## src/rtl/btn_reset_req_pkg.sv

```systemverilog
// Shared definitions for the push-button debouncer / reset-request block:
// FSM state encodings and the board clock used to size timing parameters.
package btn_reset_req_pkg;

    typedef enum logic [1:0] {
        BTN_IDLE    = 2'd0,
        BTN_WAIT_HI = 2'd1,
        BTN_PRESSED = 2'd2,
        BTN_WAIT_LO = 2'd3
    } btn_state_t;

    localparam int CLK_HZ = 100_000_000;

    // Converts a duration in microseconds to clock cycles at CLK_HZ.
    function automatic int cycles_from_us(input int us);
        return (CLK_HZ / 1_000_000) * us;
    endfunction

endpackage

```

## src/rtl/btn_reset_req_sync_2ff.sv

```systemverilog
// Two-flop synchronizer for a single asynchronous level; clears to 0 on rst.
module sync_2ff (
    input  logic clk,
    input  logic rst,
    input  logic d,
    output logic q
);

    logic s0;
    logic s1;

    always_ff @(posedge clk or posedge rst) begin
        if (rst) begin
            s0 <= 1'b0;
            s1 <= 1'b0;
        end else begin
            s0 <= d;
            s1 <= s0;
        end
    end

    assign q = s1;

endmodule

```

## src/rtl/btn_reset_req.sv

```systemverilog
// Debounces one raw push-button into level/press/release strobes, flags a long
// press once per press, and stretches that into a registered reset request.
module btn_reset_req
    import btn_reset_req_pkg::*;
#(
    parameter int STABLE_CYCLES = cycles_from_us(10_000),
    parameter int HOLD_CYCLES   = cycles_from_us(2_000_000),
    parameter int REQ_CYCLES    = 16
) (
    input  logic clk,
    input  logic rst,
    input  logic btn_in,
    output logic btn_level,
    output logic btn_press,
    output logic btn_release,
    output logic long_press,
    output logic rst_req
);

    localparam int SW = $clog2(STABLE_CYCLES) + 1;
    localparam int HW = $clog2(HOLD_CYCLES) + 1;
    localparam int RW = $clog2(REQ_CYCLES) + 1;

    localparam logic [SW-1:0] STAB_LAST = SW'(STABLE_CYCLES - 1);
    localparam logic [HW-1:0] HOLD_LAST = HW'(HOLD_CYCLES - 1);
    localparam logic [HW-1:0] HOLD_MAX  = HW'(HOLD_CYCLES);
    localparam logic [RW-1:0] REQ_LOAD  = RW'(REQ_CYCLES - 1);

    logic s1;

    btn_state_t    state_reg,    state_next;
    logic [SW-1:0] stab_cnt_reg, stab_cnt_next;
    logic [HW-1:0] hold_cnt_reg, hold_cnt_next;
    logic [RW-1:0] req_cnt_reg,  req_cnt_next;
    logic          level_reg,    level_next;
    logic          press_reg,    press_next;
    logic          release_reg,  release_next;
    logic          long_reg,     long_next;
    logic          rst_req_reg,  rst_req_next;

    sync_2ff u_sync (
        .clk (clk),
        .rst (rst),
        .d   (btn_in),
        .q   (s1)
    );

    always_ff @(posedge clk or posedge rst) begin
        if (rst) begin
            state_reg    <= BTN_IDLE;
            stab_cnt_reg <= '0;
            hold_cnt_reg <= '0;
            req_cnt_reg  <= '0;
            level_reg    <= 1'b0;
            press_reg    <= 1'b0;
            release_reg  <= 1'b0;
            long_reg     <= 1'b0;
            rst_req_reg  <= 1'b0;
        end else begin
            state_reg    <= state_next;
            stab_cnt_reg <= stab_cnt_next;
            hold_cnt_reg <= hold_cnt_next;
            req_cnt_reg  <= req_cnt_next;
            level_reg    <= level_next;
            press_reg    <= press_next;
            release_reg  <= release_next;
            long_reg     <= long_next;
            rst_req_reg  <= rst_req_next;
        end
    end

    always_comb begin
        state_next    = state_reg;
        stab_cnt_next = stab_cnt_reg;
        hold_cnt_next = hold_cnt_reg;
        level_next    = level_reg;
        press_next    = 1'b0;
        release_next  = 1'b0;
        long_next     = 1'b0;

        case (state_reg)
            BTN_IDLE: begin
                if (s1) begin
                    state_next    = BTN_WAIT_HI;
                    stab_cnt_next = '0;
                end
            end
            BTN_WAIT_HI: begin
                if (!s1) begin
                    state_next = BTN_IDLE;
                end else begin
                    stab_cnt_next = stab_cnt_reg + 1'b1;
                    if (stab_cnt_reg == STAB_LAST) begin
                        state_next    = BTN_PRESSED;
                        level_next    = 1'b1;
                        press_next    = 1'b1;
                        hold_cnt_next = '0;
                    end
                end
            end
            BTN_PRESSED: begin
                if (!s1) begin
                    state_next    = BTN_WAIT_LO;
                    stab_cnt_next = '0;
                end else begin
                    // Saturating at HOLD_CYCLES guarantees one long_press per press.
                    if (hold_cnt_reg != HOLD_MAX) begin
                        hold_cnt_next = hold_cnt_reg + 1'b1;
                    end
                    if (hold_cnt_reg == HOLD_LAST) begin
                        long_next = 1'b1;
                    end
                end
            end
            BTN_WAIT_LO: begin
                if (s1) begin
                    // Bounce back high: resume the press, keep hold progress.
                    state_next = BTN_PRESSED;
                end else begin
                    stab_cnt_next = stab_cnt_reg + 1'b1;
                    if (stab_cnt_reg == STAB_LAST) begin
                        state_next   = BTN_IDLE;
                        level_next   = 1'b0;
                        release_next = 1'b1;
                    end
                end
            end
            default: begin
                state_next = BTN_IDLE;
            end
        endcase
    end

    // Reset-request stretcher; a long press during an active request is ignored.
    always_comb begin
        req_cnt_next = req_cnt_reg;
        rst_req_next = rst_req_reg;
        if (rst_req_reg) begin
            if (req_cnt_reg == '0) begin
                rst_req_next = 1'b0;
            end else begin
                req_cnt_next = req_cnt_reg - 1'b1;
            end
        end else if (long_reg) begin
            rst_req_next = 1'b1;
            req_cnt_next = REQ_LOAD;
        end
    end

    assign btn_level   = level_reg;
    assign btn_press   = press_reg;
    assign btn_release = release_reg;
    assign long_press  = long_reg;
    assign rst_req     = rst_req_reg;

endmodule

```

## config.mk

```make
export PLATFORM = asap7
export DESIGN_NAME = btn_reset_req
export DESIGN_NICKNAME = d
export VERILOG_FILES = /design/src/rtl/btn_reset_req_pkg.sv /design/src/rtl/btn_reset_req_sync_2ff.sv /design/src/rtl/btn_reset_req.sv
export SDC_FILE = /design/constraint.sdc
export NUM_CORES = 1
export LEC_CHECK = 0
export ABC_AREA = 1
export BUFFER_PORTS_ARGS = -buffer_cell BUFx2_ASAP7_75t_R
export CORE_ASPECT_RATIO = 0.5
export CORE_MARGIN = 0.5
export CORE_UTILIZATION = 50
export CORNER = BC
export CTS_CLUSTER_DIAMETER = 40
export DETAILED_ROUTE_END_ITERATION = 10
export GPL_TIMING_DRIVEN = 0
export HOLD_SLACK_MARGIN = 5.0
export PLACE_DENSITY_LB_ADDON = 0.25
export SYNTH_ARGS = -nofsm -noshare
export SYNTH_HDL_FRONTEND = slang
export SYNTH_HIERARCHICAL = 1
export SYNTH_MINIMUM_KEEP_SIZE = 0
export SYNTH_SLANG_ARGS = --single-unit
```

## constraint.sdc

```tcl
# times in ps, capacitances in fF
create_clock -name clk -period 380 [get_ports clk]
set_input_delay 76 -clock clk [delete_from_list [all_inputs] [get_ports clk]]
set_output_delay 76 -clock clk [all_outputs]
set_load 1 [all_outputs]
```

Word level (Yosys, flattened, before mapping)
Index checks and enable logic that the tools add are counted.
Widths: inputs -> output; s select.
{"block": "totals", "regBits": 64, "inputBits": 3, "out_inout_bits": 5, "elab_cells": 77}
{"block": "op_classes", "n_addsub": 3, "n_eq_ne": 17, "mux": 36, "n_reduce_logical": 10}
{"cell": "$mux 29", "count": 4}
{"cell": "$mux 21", "count": 4}
{"cell": "$pmux 21 s4", "count": 1}
{"cell": "$pmux 29 s2", "count": 1}
{"cell": "$add 29x1->29 const B", "count": 1}
{"cell": "$eq 29x28->1 const B", "count": 1}
{"cell": "$ne 29x28->1 const B", "count": 1}
{"cell": "$add 21x1->21 const B", "count": 1}
{"cell": "$eq 21x20->1 const B", "count": 1}
{"cell": "$mux 1", "count": 15}
{"cell": "$mux 5", "count": 3}
{"cell": "$mux 2", "count": 6}
{"cell": "$ne 2x2->1 const B", "count": 6}
{"cell": "$reduce_and 5->1", "count": 2}
{"cell": "$pmux 2 s4", "count": 1}
{"cell": "$reduce_and 4->1", "count": 2}
{"cell": "$ne 2x1->1 const B", "count": 3}
{"cell": "$reduce_bool 2->1", "count": 3}
{"cell": "$logic_not 5->1", "count": 1}
{"cell": "$sub 5x1->5 const B", "count": 1}
{"cell": "$eq 2x2->1 const B", "count": 2}
{"cell": "$ne 3x2->1 const B", "count": 1}
{"cell": "$ne 3x3->1 const B", "count": 1}
{"cell": "$eq 2x1->1 const B", "count": 1}
{"cell": "3 further kinds", "count": 3}

Longest topological paths before layout
Gate-level depths: netlist of run 1.
{"block": "depth", "word_depth": 4, "mapped_depth": 12, "depth_no_buf": 9}

By module
Netlist of run 1, hierarchy kept.
{"module": "btn_reset_req", "n_inst": 1, "cells_per_inst": 502, "area_each_um2": 64.677, "seq_area_each_um2": 23.503}
{"module": "sync_2ff", "n_inst": 1, "cells_per_inst": 6, "area_each_um2": 1.021, "seq_area_each_um2": 0.758}

Least setup slack after synthesis of run 1
Ideal clock, no wire load.
{"block": "synth_path", "path_kind": "register to register", "startpoint": "reg stab_cnt_reg[0]", "endpoint": "reg stab_cnt_reg[13]", "setup_ps": 14.6, "arrival_time_ps": 194.6, "t_required_ps": 365.4, "setup_slack_ps": 170.8, "path_stages_with_launch": 9, "path_buffers": 0, "synth_period_minus_slack_ps": 209.2, "path_cell_list": "DFFASRHQNx1 -> NOR2x1 -> NAND2x1 -> NOR2x1 -> NAND2x1 -> NOR2x1 -> NAND2x1 -> AO21x1 -> AND2x2"}
{"block": "synth_via", "elab_chain_len": 3, "word_cells_on_any_way": 4, "classes_between": "add/sub (1); mux (3)"}
{"element": "from (decl)", "line_no": "btn_reset_req.sv:32", "source": "logic [SW-1:0] stab_cnt_reg, stab_cnt_next;"}
{"element": "from (signal assigned)", "line_no": "btn_reset_req.sv:61", "source": "stab_cnt_reg <= stab_cnt_next;"}
{"element": "$add 21x1->21 (*)", "line_no": "btn_reset_req.sv:92, btn_reset_req.sv:120"}
{"element": "$mux 21, on equally long branches", "line_no": "btn_reset_req.sv:116, btn_reset_req.sv:89"}
{"element": "$pmux 21 s4 (*)", "line_no": "btn_reset_req.sv:81", "source": "case (state_reg)"}
Every way passes the cells marked *; elsewhere a longest branch is shown, timed or not. The select of a mux whose other input is x is not followed.
A chain may end at the register's enable or synchronous reset.

Worst setup path in the final report of run 1
{"block": "layout_path", "startpoint": "reg state_reg[0]", "endpoint": "reg hold_cnt_reg[25]"}
{"block": "layout_via", "elab_chain_len": 3, "word_cells_on_any_way": 9, "classes_between": "eq/ne (6); mux (1); reduce/logical (2)"}
{"element": "from (decl)", "line_no": "btn_reset_req.sv:31", "source": "btn_state_t state_reg, state_next;"}
{"element": "from (signal assigned)", "line_no": "btn_reset_req.sv:60", "source": "state_reg <= state_next;"}
{"element": "$eq 2x2->1 / $eq 2x1->1 (equally long branches)", "line_no": "btn_reset_req.sv:81"}
{"element": "$ne 2x1->1 (no source line) (tied with other cells)"}
{"element": "$reduce_and 5->1 (no source line)"}
{"element": "to (signal assigned)", "line_no": "btn_reset_req.sv:62", "source": "hold_cnt_reg <= hold_cnt_next;"}
{"element": "to (decl)", "line_no": "btn_reset_req.sv:33", "source": "logic [HW-1:0] hold_cnt_reg, hold_cnt_next;"}
Several ways; a longest one is shown, not always the timed one.

==> impl_metrics.tcl, run 1 <==
set metrics [dict create \
    cp_slowest_stage_delay_ps 44 \
    rows 29 \
    crit_slowest_cell "DFFASRHQNx1" \
    fin_setup_tns_ps 0 \
    dieArea_um2 157 \
    ctsHoldBuffers 0 \
    dr_wl_m3_um 572 \
    cp.arrival_ps 265 \
    crit_path_start_kind "flop" \
    worstPathMaxFanout 10 \
    grt_overflow 0 \
    vias 4372 \
    fp.dieH_um 9.11 \
    max-vdd-ir-drop_uv 2160 \
    power-per-cell-area_nw_per_um2 4960 \
    multi_input_area_um2 35.8 \
    place.gp.congestion 0.533 \
    post_route_cells_drive_above_1_share_pct 14.7 \
    grt_pass1_wl_um 1900 \
    rrSetupSlack_ps 147 \
    root_buffer "BUFx4" \
    rsz0062_at_grt "no" \
    hold_path_end "u_sync/s0" \
    cp.required_ps 412 \
    wl_per_cell_um 1.69 \
    status "complete, no violations" \
    fmax_ghz 4.30 \
    postSynthAreaPerCell_um2 0.129 \
    cts_buffers 9 \
    crit_type "flop to flop" \
    drt-initial-drc-count 66 \
    hold_depth 1 \
    htree_levels 3 \
    period_needed_ps 233 \
    drt-total-wl_um 1100 \
    netlist_area_um2 65.7 \
    reg2reg_depth 12 \
    clock_latency_ps 47 \
    rr_startpoint "state_reg[0]" \
    syn_inst 508 \
    routed.top_layer "M5" \
    fin_nets 592 \
    yosysSeqAreaShare_pct 36.9 \
    mostFrequentLayoutCells "OAI21x1 (79), INVx1 (73), NAND2x1 (65)" \
    track_usage_pct 9.59 \
    final_common_cell "OAI21x1" \
    largest_register_ffs 29 \
    cts_tree "built" \
    clock_path_buffers 2 \
    slew_headroom_pct 64.9 \
    grt_pass1_vias 4114 \
    fin_skew_ps 3.54 \
    post-dp-hpwl_um 827 \
    hold_violations 0 \
    start_util_pct 52.0 \
    maxCapViolCount 0 \
    portBuffers 7 \
    p_leak_nw 35.8 \
    antenna_left 0 \
    tightest_slew_ps 112 \
    clkTransAtPathRegs_ps 16 \
    holdWs_ps 26.7 \
    synth_flop_cell "DFFASRHQNx1" \
    worstPathCellList "BUFx6f, INVx4, NOR2x2, NAND2x2, NOR2x1, NAND2x1, NOR2x1, AOI21x1, NAND2x1, BUFx6f, BUFx12f, OAI21x1" \
    crit_path_end_kind "flop" \
    via_per_inst 6.72 \
    hp-start "btn_in" \
    seqCellArea_um2 24.3 \
    syn2layout_area_growth_pct 10.3 \
    core_um2 126 \
    grt_max_degree 33 \
    ctsResizeCount 0 \
    m2Wirelength_um 450 \
    r2r-end "hold_cnt_reg[25]" \
    yosysUniqueCellTypes 33 \
    chipWidth_um 17.2 \
    synthArstFlopShare_pct 100 \
    clock-sinks 64 \
    fillers 723 \
    dr.pass1.iters 3 \
    io_pins 8 \
    postCtsSetupRepairBufs 0 \
    yosys_warnings 33 \
    drc 0 \
    period_share_pct 61.2 \
    ys_ff_latch 64 \
    wl_m4_um 61 \
    setup_viol 0 \
    min_path_type "primary input to flop" \
    insertedDiodeCount 0 \
    final_max_slew_viol_count 0 \
]
## cell usage after synthesis (all sizes together), types with 3 or more instances
cell | count | area share, %
BUF | 18 | 2.9
NAND3 | 16 | 3.9
INV | 79 | 5.5
AO21 | 29 | 3.9
DFFASRHQN | 64 | 37
AND3 | 19 | 2.5
NAND2 | 70 | 9.8
AND4 | 5 | 0.78
OAI21 | 79 | 14
OR4 | 3 | 0.47
AND2 | 16 | 2.1
AOI21 | 17 | 3.0
AO32 | 4 | 0.71
NOR2 | 61 | 8.5
OAI22 | 3 | 0.67
NOR3 | 4 | 0.98
OA21 | 10 | 1.6
## area by class of cell
class	instances	share of cell area, %
repair buffers	8	1.15
clock buffers	13	1.89
flip-flops and latches	64	33.5
multi-input cells	345	49.4
clock inverters	2	0.241
tie cells	64	3.86
inverters	79	4.99
well taps	58	2.33
plain buffers	18	2.63
## cell families after synthesis
group | share of synthesized area, %
and+or+nand+nor | 29.6
AOI/OAI and AO/OA | 24.3
DFF | 36.9
buffers and inverters | 8.39
other | 0.133
xor gates and xnor gates | 0.732
## power by group
group	switching (mW)	total, mW	internal (mW)	leakage (nW)
Combinational	0.0246	0.0347	0.0101	28.2
Clock	0.0919	0.179	0.0874	1.17
Sequential	0.00231	0.146	0.143	6.43
Total	0.119	0.360	0.241	35.8
## critical path, delay by kind of cell, from the launching register on
family | cells | cell delay [ps]
flip-flops | 1 | 44
AND/OR/NAND/NOR | 6 | 80
AO/OA/AOI/OAI | 2 | 20
buffers and inverters | 4 | 66
## stage by stage
step,util [%],setup slack [ps],instances,power [mW],instance area [um^2]
after CTS,57.3,150,651,0.362,72.5
after floorplan,-,171,570,0.179,68.4
after global routing,57.3,137,651,0.372,72.5
after global placement,55.9,144,635,0.182,70.6
final,57.3,147,651,0.360,72.5
after detailed placement,56.1,153,636,0.184,70.9
## routing by layer
| metal | vias to the layer above | track usage (%) |
|---|---|---|
| M5 | 0 | 1.85 |
| M4 | 16 | 2.74 |
| M3 | 128 | 20.3 |
| M7 | - | 0 |
| M2 | 2489 | 21.5 |
| M1 | 1739 | - |
| M6 | 0 | 0 |
## worst max path at each step
| stage | startpoint | endpoint | slack [ps] | depth (start not counted) |
|---|---|---|---|---|
| 3_3_place_gp | rst | hold_cnt_reg[22] | 144 | 2 |
| 3_5_place_dp | stab_cnt_reg[0] | stab_cnt_reg[13] | 153 | 8 |
| 5_1_grt | state_reg[0] | hold_cnt_reg[20] | 137 | 12 |
| 2_1_floorplan | stab_cnt_reg[0] | stab_cnt_reg[13] | 171 | 8 |
| 6_report | state_reg[0] | hold_cnt_reg[25] | 147 | 12 |
| 4_1_cts | stab_cnt_reg[12] | hold_cnt_reg[26] | 150 | 9 |
No activity file was read; power rests on OpenSTA's default activity.
==> run 2: changes to the inputs <==
Clock period 380 ps to 193 ps, I/O delays scaled along.
==> impl_metrics.tcl, run 2 (same netlist as run 1, synthesis figures left out) <==
set metrics [dict create \
    status "finished, violations left" \
    failed_checks "setup timing" \
    clock-sinks 64 \
    clock_path_buffers 2 \
    grt_pass1_wl_um 2120 \
    fin_skew_ps 3.13 \
    cp.required_ps 226 \
    cts_buffers 9 \
    post_route_cells_drive_above_1_share_pct 26.1 \
    chipWidth_um 17.2 \
    tightest_slew_ps 125 \
    place_worst_setup_slack_ps -33.5 \
    insertedDiodeCount 0 \
    rows 29 \
    m2Wirelength_um 494 \
    largest_register_ffs 29 \
    hold_violations 0 \
    final_common_cell "OAI21x1" \
    grt_pass1_vias 4540 \
    vias 4852 \
    swShare_pct 31.4 \
    fin_nets 660 \
    start_util_pct 52.0 \
    syn2layout_area_growth_pct 23.9 \
    post-dp-hpwl_um 835 \
    dieArea_um2 157 \
    htree_levels 3 \
    dr.pass1.iters 2 \
    slew_headroom_pct 60.9 \
    clkTransAtPathRegs_ps 17 \
    cts_tree "built" \
    crit_path_end_kind "flop" \
    p_leak_nw 48.9 \
    grt_max_degree 37 \
    drt-initial-drc-count 102 \
    fmax_ghz 4.90 \
    track_usage_pct 10.7 \
    period_needed_ps 204 \
    portBuffers 7 \
    mostFrequentLayoutCells "OAI21x1 (79), INVx1 (68), DFFASRHQNx1 (64), TIEHIx1 (64), NAND2x1 (60)" \
    grtUsagem3_pct 23.2 \
    rsz0062_at_grt "yes" \
    place.gp.congestion 0.563 \
    use_m2_pct 24.0 \
    core_um2 126 \
    power_mw 0.804 \
    p_int_mw 0.552 \
    p_switching_mw 0.253 \
    maxCapViolCount 0 \
    antenna_left 0 \
    seqPwrFrac_pct 35.4 \
    max-vdd-ir-drop_uv 4190 \
    power-per-cell-area_nw_per_um2 9880 \
    use_m4_pct 2.64 \
    worstPathMaxFanout 10 \
    grt_overflow 0 \
    worst_slack_ps -11.0 \
    busiest_layer "M2" \
    rrSetupSlack_ps -11 \
    wl_m4_um 86 \
    dr_wl_m3_um 655 \
    fp.dieH_um 9.11 \
    final_util_pct 64.4 \
    drt-total-wl_um 1250 \
    crit_path_start_kind "flop" \
    setup_viol 33 \
    root_buffer "BUFx4" \
    pwr-share-clk_pct 53.4 \
    crit_type "flop to flop" \
    wl_per_cell_um 1.74 \
    fillers 660 \
    combPwrFrac_pct 11.2 \
    io_pins 8 \
    via_per_inst 6.74 \
    cp.arrival_ps 237 \
    final_max_slew_viol_count 0 \
    drc 0 \
    min_path_type "primary input to flop" \
    clock_latency_ps 47 \
    period_share_pct 106 \
]
run 2: changes by cell type in the layout (fill, tap and decap cells not counted), sizes merged:
| cell | delta |
|---|---|
| INV | +1 |
| BUF | +68 |
run 2: power groups by stage:
stage,Sequential [mW],Clock (mW),Combinational [mW]
2_1_floorplan,0.294,0,0.0593
3_3_place_gp,0.294,0,0.0661
3_5_place_dp,0.294,0,0.0699
4_1_cts,0.285,0.436,0.0899
5_1_grt,0.285,0.450,0.0946
6_report,0.285,0.429,0.0902
run 2: area by class of cell:
cell class              instances  area [um^2]  share of cell area, %
repair buffers                 78         7.89                   9.69
clock inverters                 3        0.248                  0.304
inverters                      79         3.73                   4.59
multi-input cells             345         36.6                   45.0
plain buffers                  16         2.43                   2.99
tie cells                      64         2.80                   3.44
well taps                      58         1.69                   2.08
flip-flops and latches         64         24.3                   29.8
clock buffers                  13         1.74                   2.13
run 2: worst max-delay path, stage by stage, from the launching register on:
cell and delay, ps:
DFFASRHQNx1 52, NAND2x1 19, NOR2x1 12, NAND3x1 12
NOR2x1 14, AOI21x1 15, BUFx6f 16, BUFx12f 13
BUFx12f 14, OAI21x1 10, OAI21x1 7
run 2: layer usage:
metal,vias up,share of wire [%]
M7,-,0
M6,0,0
M5,0,1.4
M4,22,6.9
M3,203,52
M2,2752,39
M1,1875,-
run 2: timing repair:
item | in CTS | in global routing
gates resized for setup | 32 | 2
setup buffers | 59 | 5
hold endpoints to repair | 3 | 0
endpoints found under the setup margin | 45 | 40
cloned | 2 | 0
pin swaps | 34 | 13
hold buffers | 4 | 0
run 2: worst paths after layout:
| check | startpoint | endpoint | cells after the start |
|---|---|---|---|
| setup / recovery | stab_cnt_reg[13] | hold_cnt_reg[28] | 10 |
| hold / removal | btn_in | u_sync/s0 | 3 |
| setup reg to reg | stab_cnt_reg[13] | hold_cnt_reg[28] | 10 |
| hold reg to reg | u_sync/s0 | u_sync/q | 1 |
| max in group asynchronous | rst | req_cnt_reg[3] | 4 |
| min in group asynchronous | rst | u_sync/s0 | 4 |
run 2: stage by stage:
stage | cell area, um^2 | setup TNS, ps | hold slack, ps | cells
finish | 81.4 | -236 | 12.6 | 720
detailed placement | 71.5 | -903 | 34.7 | 636
global placement | 71.1 | -1077 | 34.6 | 635
floorplan | 68.9 | -199 | 24.3 | 570
global route | 81.4 | -462 | 9.87 | 720
CTS | 81.0 | -182 | 11.8 | 716
==> run 3: changes to the inputs <==
Clock period 193 ps to 220 ps, I/O delays scaled along.
==> impl_metrics.tcl, run 3 (same netlist as run 1, synthesis figures left out) <==
set metrics [dict create \
    status "complete, no violations" \
    drc 0 \
    r2r-end "hold_cnt_reg[11]" \
    hold_violations 0 \
    hp-start "btn_in" \
    p_leak_nw 40.4 \
    drt-total-wl_um 1150 \
    place_area_um2 70.9 \
    setup_viol 0 \
    reg2reg_depth 10 \
    fin_skew_ps 3.69 \
    grt_max_degree 33 \
    htree_levels 3 \
    hold_depth 3 \
    insertedDiodeCount 0 \
    dieArea_um2 157 \
    clock-sinks 64 \
    mostFrequentLayoutCells "OAI21x1 (79), INVx1 (73), NAND2x1 (64), DFFASRHQNx1 (64), TIEHIx1 (64)" \
    fmax_ghz 4.66 \
    final_common_cell "OAI21x1" \
    drt-initial-drc-count 60 \
    chipWidth_um 17.2 \
    io_pins 8 \
    period_share_pct 97.6 \
    grt_pass1_vias 4188 \
    rrSetupSlack_ps 5 \
    crit_path_end_kind "flop" \
    final_max_slew_viol_count 0 \
    post_route_cells_drive_above_1_share_pct 19.5 \
    crit_path_start_kind "flop" \
    dr.pass1.iters 3 \
    start_util_pct 52.0 \
    rr_startpoint "stab_cnt_reg[14]" \
    cts_tree "built" \
    clock_path_buffers 2 \
    fp.dieH_um 9.11 \
    largest_register_ffs 29 \
    maxCapViolCount 0 \
    root_buffer "BUFx4" \
    rows 29 \
    fin_nets 624 \
    track_usage_pct 9.75 \
    power_mw 0.630 \
    wl_per_cell_um 1.69 \
    hold_path_end "u_sync/s0" \
    place.gp.congestion 0.533 \
    post-dp-hpwl_um 827 \
    fillers 719 \
    core_um2 126 \
    max-vdd-ir-drop_uv 3730 \
    crit_type "flop to flop" \
    cts_buffers 9 \
    vias 4528 \
    grt_pass1_wl_um 1930 \
    syn2layout_area_growth_pct 15.1 \
    portBuffers 7 \
    cp.required_ps 252 \
    min_path_type "primary input to flop" \
    tightest_slew_ps 111 \
    power-per-cell-area_nw_per_um2 8330 \
    clock_latency_ps 47 \
    grt_overflow 0 \
    period_needed_ps 215 \
    worstPathMaxFanout 19 \
    antenna_left 0 \
    clkTransAtPathRegs_ps 17 \
    cp.arrival_ps 246 \
    via_per_inst 6.63 \
    stdcell_area_um2 75.6 \
    slew_headroom_pct 65.2 \
]
## run 3: layout make-up
cell class | count | area, um^2 | share of cell area, %
Clock inverter | 2 | 0.175 | 0.231
Clock buffer | 13 | 1.37 | 1.81
Tie cell | 64 | 2.80 | 3.70
Sequential cell | 64 | 24.3 | 32.1
Inverter | 79 | 3.62 | 4.78
Buffer | 17 | 1.85 | 2.45
Multi-Input combinational cell | 345 | 36.0 | 47.6
Timing Repair Buffer | 41 | 3.83 | 5.07
Tap cell | 58 | 1.69 | 2.24
## run 3: where the power goes
group | internal, mW | leakage (nW) | switching, mW
Sequential | 0.247 | 6.43 | 0.00304
Clock | 0.151 | 1.17 | 0.158
Combinational | 0.0242 | 32.7 | 0.0462
## run 3: critical path: stages (launching register included)
cell and delay, ps:
DFFASRHQNx1 41, BUFx3 19, INVx1 8, NAND2x1 9
NOR2x1 11, NAND3x1 12, NOR2x1 14, AOI21x1 15
BUFx3 30, OAI21x1 15, OAI21x1 8
## run 3: metrics by stage
step | setup WS [ps] | cells | hold WS, ps | setup TNS [ps] | utilization, %
2_1_floorplan | 10.8 | 570 | 29.7 | 0 | -
3_3_place_gp | -6.45 | 635 | 34.7 | -49.8 | 55.9
3_5_place_dp | -7.46 | 636 | 36.0 | -86.0 | 56.1
4_1_cts | 1.18 | 661 | 5.38 | 0 | 58.1
5_1_grt | -0.583 | 683 | 16.2 | -0.918 | 59.8
6_report | 5.28 | 683 | 18.0 | 0 | 59.8
## run 3: repair_timing
| item | CTS | global route |
|---|---|---|
| gates cloned | 0 | 1 |
| hold buffers | 2 | 2 |
| resized for setup | 2 | 4 |
| pin swaps | 3 | 3 |
| setup endpoints to repair | 21 | 18 |
| setup buffers | 9 | 19 |
| hold endpoints to repair | 3 | 3 |
## run 3: worst max path at each step
stage / endpoint / startpoint / slack (ps) / cells after the start
after CTS: hold_cnt_reg[26] / hold_cnt_reg[1] / 1 / 8
after global routing: hold_cnt_reg[15] / hold_cnt_reg[24] / -0.6 / 12
after detailed placement: stab_cnt_reg[13] / stab_cnt_reg[0] / -7 / 8
after floorplan: stab_cnt_reg[13] / stab_cnt_reg[0] / 11 / 8
after global placement: stab_cnt_reg[13] / stab_cnt_reg[0] / -6 / 8
final: hold_cnt_reg[11] / stab_cnt_reg[14] / 5 / 10
## run 3: routing by layer
metal | vias up | routed length (um) | global-route usage [%]
M7 | - | 0 | 0
M6 | 0 | 0 | 0
M5 | 0 | 17 | 1.85
M4 | 22 | 66 | 2.74
M3 | 145 | 604 | 20.8
M2 | 2558 | 464 | 21.8
M1 | 1803 | - | -
